**src/rtl/bcd_pkg.sv**
```systemverilog
// rtl/bcd_pkg.sv - shared BCD digit type, limits and increment helper
package bcd_pkg;

  typedef logic [3:0] bcd_digit_t;

  localparam bcd_digit_t BCD_MAX = 4'd9;
  localparam bcd_digit_t BCD_MIN = 4'd0;

  // Returns {carry, next_digit}; anything at or above 9 wraps to 0 with carry.
  function automatic logic [4:0] bcd_inc(input bcd_digit_t d);
    logic carry;
    carry = (d >= BCD_MAX);
    return {carry, carry ? BCD_MIN : bcd_digit_t'(d + 4'd1)};
  endfunction

endpackage

```
**src/rtl/up_counter.sv**
```systemverilog
// rtl/up_counter.sv - single BCD digit up counter with preset load
module up_counter
  import bcd_pkg::*;
(
  input  logic       clk,
  input  logic       resetN,
  input  logic       loadN,
  input  logic       ena,
  input  logic       ena_cnt,
  input  bcd_digit_t datain,
  output bcd_digit_t count,
  output logic       tc
);

  logic [4:0] inc_result;

  assign inc_result = bcd_inc(count);
  assign tc         = (count == BCD_MAX);

  always_ff @(posedge clk) begin
    if (!resetN) begin
      count <= BCD_MIN;
    end else if (!loadN) begin
      count <= datain;
    end else if (ena && ena_cnt) begin
      count <= inc_result[3:0];
    end
  end

endmodule

```
**src/rtl/bcd_up_counter.sv**
```systemverilog
// rtl/bcd_up_counter.sv - two-digit BCD up counter 00..99 with wrap/saturate and overflow pulse
module bcd_up_counter
  import bcd_pkg::*;
#(
  parameter bcd_digit_t datainL = 4'h0,
  parameter bcd_digit_t datainH = 4'h0,
  parameter bit         WRAP    = 1'b1
) (
  input  logic       clk,
  input  logic       resetN,
  input  logic       loadN,
  input  logic       ena,
  input  logic       ena_cnt,
  output bcd_digit_t countL,
  output bcd_digit_t countH,
  output logic       tc,
  output logic       overflow
);

  if (datainL > BCD_MAX || datainH > BCD_MAX) begin : g_bad_preset
    $error("bcd_up_counter: preset digits must be 0..9");
  end

  logic tclow;
  logic tchigh;
  logic ena_cnt_eff;

  // In saturate mode a tick at 99 is swallowed so neither digit moves.
  assign ena_cnt_eff = ena_cnt && !(tc && !WRAP);

  up_counter u_low (
    .clk     (clk),
    .resetN  (resetN),
    .loadN   (loadN),
    .ena     (ena),
    .ena_cnt (ena_cnt_eff),
    .datain  (datainL),
    .count   (countL),
    .tc      (tclow)
  );

  up_counter u_high (
    .clk     (clk),
    .resetN  (resetN),
    .loadN   (loadN),
    .ena     (ena),
    .ena_cnt (tclow && ena_cnt_eff),
    .datain  (datainH),
    .count   (countH),
    .tc      (tchigh)
  );

  assign tc = tclow && tchigh;

  always_ff @(posedge clk) begin
    if (!resetN) begin
      overflow <= 1'b0;
    end else begin
      overflow <= loadN && ena && ena_cnt && tc && WRAP;
    end
  end

endmodule

```
**config.mk**
```make
export PLATFORM = ihp-sg13g2
export DESIGN_NAME = bcd_up_counter
export DESIGN_NICKNAME = d
export VERILOG_FILES = /design/src/rtl/bcd_pkg.sv /design/src/rtl/up_counter.sv /design/src/rtl/bcd_up_counter.sv
export SDC_FILE = /design/constraint.sdc
export NUM_CORES = 1
export LEC_CHECK = 0
export BUFFER_PORTS_ARGS = -buffer_cell sg13g2_buf_2
export CORE_AREA = 22 22 85 88
export DETAILED_ROUTE_END_ITERATION = 8
export DIE_AREA = 0 0 107 110
export SLEW_MARGIN = 20
export SYNTH_ARGS = -nofsm -noshare
export SYNTH_HDL_FRONTEND = slang
export SYNTH_SLANG_ARGS = --single-unit
```
**constraint.sdc**
```tcl
create_clock -name clk -period 1.05 [get_ports clk]
set_input_delay 0.105 -clock clk [delete_from_list [all_inputs] [get_ports clk]]
set_output_delay 0.105 -clock clk [all_outputs]
set_load 0.02 [all_outputs]
```
==> out/results.ini, run 1 <==
[finish]
diodes=0
area_delta_synth_final_pct=29.6
final_layout_size_suffix_gt1_frac=0.237
final_cell_area_um2=1180
fin_cells=93
nFillCells=292
post-route-util=0.293
multiInputGateArea_um2=448
seqCellArea_um2=443
nNetsFinal=99

[drt]
vias_per_cell=5.51
postRouteAntennaNets=0
drc=0
drt_iter0_markers=24
vias=512
wirelength_um=1900
wl_per_cell_um=20.4
drtPass1Iterations=4

[synth]
synthTopCellsByCount=a21oi_1, dfrbpq_1, nand2_1, o21ai_1, nor3_1
synthFlopType=dfrbpq_1
syn-cell-area_um2=914
yosysMostFrequentCell=a21oi_1
synth_top_area_share=0.482
syn_inst=60
yosys_warnings=1
yosysUniqueCellTypes=20
synth_seq_cells=9
postSynthAreaPerCell_um2=15.2
yosys-top-cells-area=dfrbpq_1, a21oi_1, o21ai_1, nor3_1, nand2_1
yosysSeqAreaShare=0.482
synth_top_area_cell=dfrbpq_1

[sta]
hold-worst-slack_ps=188
rsz0062_at_grt=no
finalClockSkew_ps=0.425
max_slew_margin=0.925
clock.fmax_ghz=1.03
slew_viol_final=0
layout_setup_ws_ps=79.5
period_share=0.924
max_slew.worst_pin.slew_ps=189
hold_viol_final=0
period_needed_ps=971
drv_fanout=0
tns_ps=0
setup_viol=0

[clock_tree]
cts_tree=done
clkTransAtPathRegs_ps=50
clockBufferDepth=2
cts_max_level=1
cts-root-buf=buf_2
cts-hold-fix-buffers=0
cts_made_buffers=3
clock_sinks=9
clock_latency_ps=150

[floorplan]
chipHeight_um=110
row_count=17
dieArea_um2=11800
taps=0
start_util=0.226
ios=15
fp.dieW_um=107
core_area_um2=4040

[grt]
grt_use_metal4=0
grt_use_total=0.0226
grt_pass1_wl_um=2840
use_metal2=0.0678
grt_pass1_vias=445
grt_max_degree=9
antenna_found_initial=0
overflow=0
busiest_layer=Metal2
metal3_usage=0.0271

[placement]
placed_cells=88
port_buffers=14
hpwl_um=1560
dp_slack_ps=119
routabilityCongestion=0.475
placed_area_um2=1140

[setup_path]
cp-end-kind=output pin
critical_path_buf_inv_count=1
critical_path.max_stage_delay_ps=230
cp-start-kind=register
crit_cells=4
crit_chain=nor2_1 > nand3_1 > nor3_2 > buf_2
critPathKind=register to output pin
critPathRequiredTime_ps=940
arrival_ps=870
critical_path.slowest_cell=dfrbpq_1
crit_family=simple AND/OR/NAND/NOR gates
cp_max_fo=6
rr_worst_depth=4

[hold_path]
hold_depth=3
hold_class=input port to register

[status]
outcome=finished clean

[power]
p_leak_nw=178
ir_drop_uv=5770
power_mw=0.621
power_density_nw_per_um2=524

[run]
drv_cap=0

[registers in the layout, summed over array words and instances, names as in the netlist]
register / count
u_low.count: 4
u_high.count: 4
overflow: 1
[final timing paths]
path	start	to	slack, ps
worst max-delay path	u_high.count[2]	tc	80
worst max register to register	u_low.count[2]	u_high.count[2]	90
worst min-delay path	loadN	u_low.count[2]	190
worst min register to register	u_high.count[1]	u_high.count[1]	370
[cell families after synthesis]
group,count (synthesis),share of synthesized area
AOI/OAI and AO/OA,17,0.169
DFF,9,0.482
other,1,0.00794
and+or+nand+nor,30,0.313
buffers and inverters,3,0.0278
[power by group]
group | total (mW) | internal [mW] | switching [mW]
combinational | 0.0252 | 0.00921 | 0.0160
clock | 0.133 | 0.0596 | 0.0734
sequential | 0.463 | 0.463 | 0.000517
[tightest hold or removal path: cells and delay by family]
kind / cells / cell delay [ps]
AO/OA/AOI/OAI: 1 / 50
AND/OR/NAND/NOR: 1 / 90
buffers and inverters: 1 / 60
[metal layers]
| metal | share of wire | up-vias | routed length [um] |
|---|---|---|---|
| Metal1 | - | 276 | - |
| Metal2 | 0.61 | 222 | 1160 |
| Metal3 | 0.36 | 14 | 682 |
| Metal4 | 0.030 | 0 | 56 |
| Metal5 | 0 | - | 0 |
[cell type report]
class / count / area share
clock buffers: 3 / 0.0230
clock inverters: 1 / 0.00459
inverters: 2 / 0.00919
multi-input cells: 47 / 0.378
flip-flops and latches: 9 / 0.374
tie cells: 9 / 0.0551
repair buffers: 22 / 0.156
[timing repair]
action | CTS | global route
setup buffers | 0 | 1
setup endpoints to repair | 0 | 1
hold endpoints to repair | 0 | 0
resized for setup | 0 | 2
[placed cells by master (no fill, tap or decap), types with 3 or more instances in the layout]
| master | count |
|---|---|
| dfrbpq_1 | 8 |
| o21ai_1 | 7 |
| a21oi_1 | 10 |
| buf_1 | 8 |
| nand2b_1 | 3 |
| nor3_1 | 5 |
| buf_2 | 17 |
| nand2_1 | 7 |
| inv_1 | 3 |
| nor2_1 | 3 |
| tiehi | 9 |
No activity file was read; power rests on OpenSTA's default activity.
==> run 2, diff against run 1 <==
==> constraint.sdc (replaced) <==
create_clock -name clk -period 0.8 [get_ports clk]
set_input_delay 0.08 -clock clk [delete_from_list [all_inputs] [get_ports clk]]
set_output_delay 0.08 -clock clk [all_outputs]
set_load 0.02 [all_outputs]
==> run 2 against run 1 <==
Compared with the run above: the flow now finishes with violations (negative setup slack); critical endpoint is now u_high.count[3]; flip-flop and latch count unchanged; wire length increased by 8.8%; via count rose by 5.1%; count of clock-buffer cells in the layout did not move; utilization up 4.0 points; global-route usage grew 0.30 points; sequential share of layout area decreased by 3.8 points.
==> out/results.ini, run 2 (synthesized netlist as in run 1, its figures left out) <==
[status]
outcome=complete, but fails checks
violations=negative setup slack

[clock_tree]
cts-hold-fix-buffers=0  ; unchanged
clock_latency_ps=160  ; about the same
clockBufferDepth=2  ; unchanged
clock_sinks=9  ; unchanged
cts_max_level=1  ; unchanged
cts_tree=done
clkTransAtPathRegs_ps=60  ; about the same
cts-root-buf=buf_2
cts_made_buffers=3  ; unchanged

[drt]
top_layer=Metal4
vias_per_cell=5.08  ; -7.8%
drc=0  ; unchanged
vias=538  ; +5.1%
postRouteAntennaNets=0  ; unchanged
drtPass1Iterations=4  ; unchanged
metal4_length_um=89  ; +59%
wl_metal2_um=1140  ; -1.9%
wirelength_um=2060  ; +8.8%
drt_iter0_markers=71  ; +200%
wl_per_cell_um=19.5  ; -4.6%
wl_metal3_um=836  ; +23%

[sta]
drv_fanout=0  ; unchanged
max_slew.worst_pin.slew_ps=198  ; +8.89 ps
rsz0062_at_grt=yes
max_slew_margin=0.921  ; -0.00355
layout_setup_ws_ps=-44.0  ; -123 ps
finalClockSkew_ps=5.48  ; +5.06 ps
slew_viol_final=0  ; unchanged
clock.fmax_ghz=1.18
setup_viol=6  ; +6
tns_ps=-214  ; -214 ps
period_share=1.05
hold_viol_final=0  ; unchanged
period_needed_ps=844

[finish]
final_layout_size_suffix_gt1_frac=0.377  ; +0.141
diodes=0  ; unchanged
fin_cells=106  ; +14%
area_delta_synth_final_pct=47.0
nNetsFinal=112  ; +13%
final_cell_mix=buf_2, buf_1, tiehi
post-route-util=0.333  ; +0.0395
final_common_cell=buf_2
top_regs=u_high.count (4), u_low.count (4), overflow (1)

[run]
drv_cap=0  ; unchanged

[setup_path]
cp-end-kind=register
critPathKind=register to register
cp-start-kind=register
cp_max_fo=5  ; -1
arrival_ps=880  ; about the same
critPathRequiredTime_ps=830  ; -110 ps

[power]
seqPwrFrac=0.740  ; -0.005
p_clk_frac=0.215  ; about the same
power_switching_mw=0.122  ; +36%
p_comb_frac=0.046  ; +0.005
p_int_mw=0.701  ; +32%
p_sw_frac=0.148  ; +0.00364
p_leak_nw=170  ; -4.4%
power_density_nw_per_um2=613  ; +17%
ir_drop_uv=3590  ; -38%

[floorplan]
chipHeight_um=110  ; unchanged
row_count=17  ; unchanged
dieArea_um2=11800  ; unchanged
fp.dieW_um=107  ; unchanged
core_area_um2=4040  ; unchanged
ios=15  ; unchanged
taps=0  ; unchanged
start_util=0.226  ; unchanged

[grt]
grt_pass1_vias=523  ; +18%
overflow=0  ; unchanged
antenna_found_initial=0  ; unchanged
grt_use_total=0.0255  ; +0.00297
grt_pass1_wl_um=3170  ; +12%
grt_max_degree=8  ; -1

[placement]
routabilityCongestion=0.485  ; +2.1%
port_buffers=14  ; unchanged
placed_cells=95  ; +8.0%
hpwl_um=1620  ; +3.8%

[hold_path]
hold_class=input port to register

[run 2: per-layer routing]
layer	global-route usage	vias up
Metal1	-	301
Metal2	0.0699	224
Metal3	0.0360	13
Metal4	0	0
Metal5	0	-
[run 2: metrics by stage]
step | cell area [um2] | total power, mW | setup WS [ps] | hold slack (ps)
2_1_floorplan | 989 | 0.636 | -127 | 255
3_3_place_gp | 1200 | 0.653 | -32.9 | 321
3_5_place_dp | 1200 | 0.654 | -50.0 | 324
4_1_cts | 1290 | 0.831 | -62.2 | 179
5_1_grt | 1340 | 0.852 | -118 | 194
6_report | 1340 | 0.824 | -44.0 | 184
[run 2: power groups by stage]
stage | clock, mW | sequential [mW] | combinational [mW]
floorplan | 0 | 0.621 | 0.0150
global placement | 0 | 0.619 | 0.0341
detailed placement | 0 | 0.619 | 0.0350
CTS | 0.187 | 0.608 | 0.0357
global route | 0.203 | 0.607 | 0.0417
finish | 0.177 | 0.609 | 0.0375
[run 2: area by class of cell]
class,instances,area [um2]
Clock buffer,3,27.2
Clock inverter,1,5.44
Fill cell,290,2700
Sequential cell,9,452
Inverter,2,10.9
Tie cell,9,65.3
Multi-Input combinational cell,47,483
Timing Repair Buffer,35,301
[run 2: final timing paths]
kind                                       from               to  slack [ps]  depth (start not counted)
worst max-delay path             u_low.count[1]  u_high.count[3]         -40                          4
worst min-delay path                      loadN   u_low.count[2]         180                          3
worst max register to register   u_low.count[1]  u_high.count[3]         -40                          4
worst min register to register  u_high.count[3]  u_high.count[1]         400                          3
[run 2: what timing repair did]
item	CTS	global route
setup buffers	5	2
pin swaps	8	4
gates resized for setup	5	8
setup endpoints to repair	7	8
[run 2: worst max-delay path: stages, from the launching register on]
cell and delay (ps):
dfrbpq_2 200, nand2b_2 100, or3_1 170, or4_1 180, a21oi_1 80
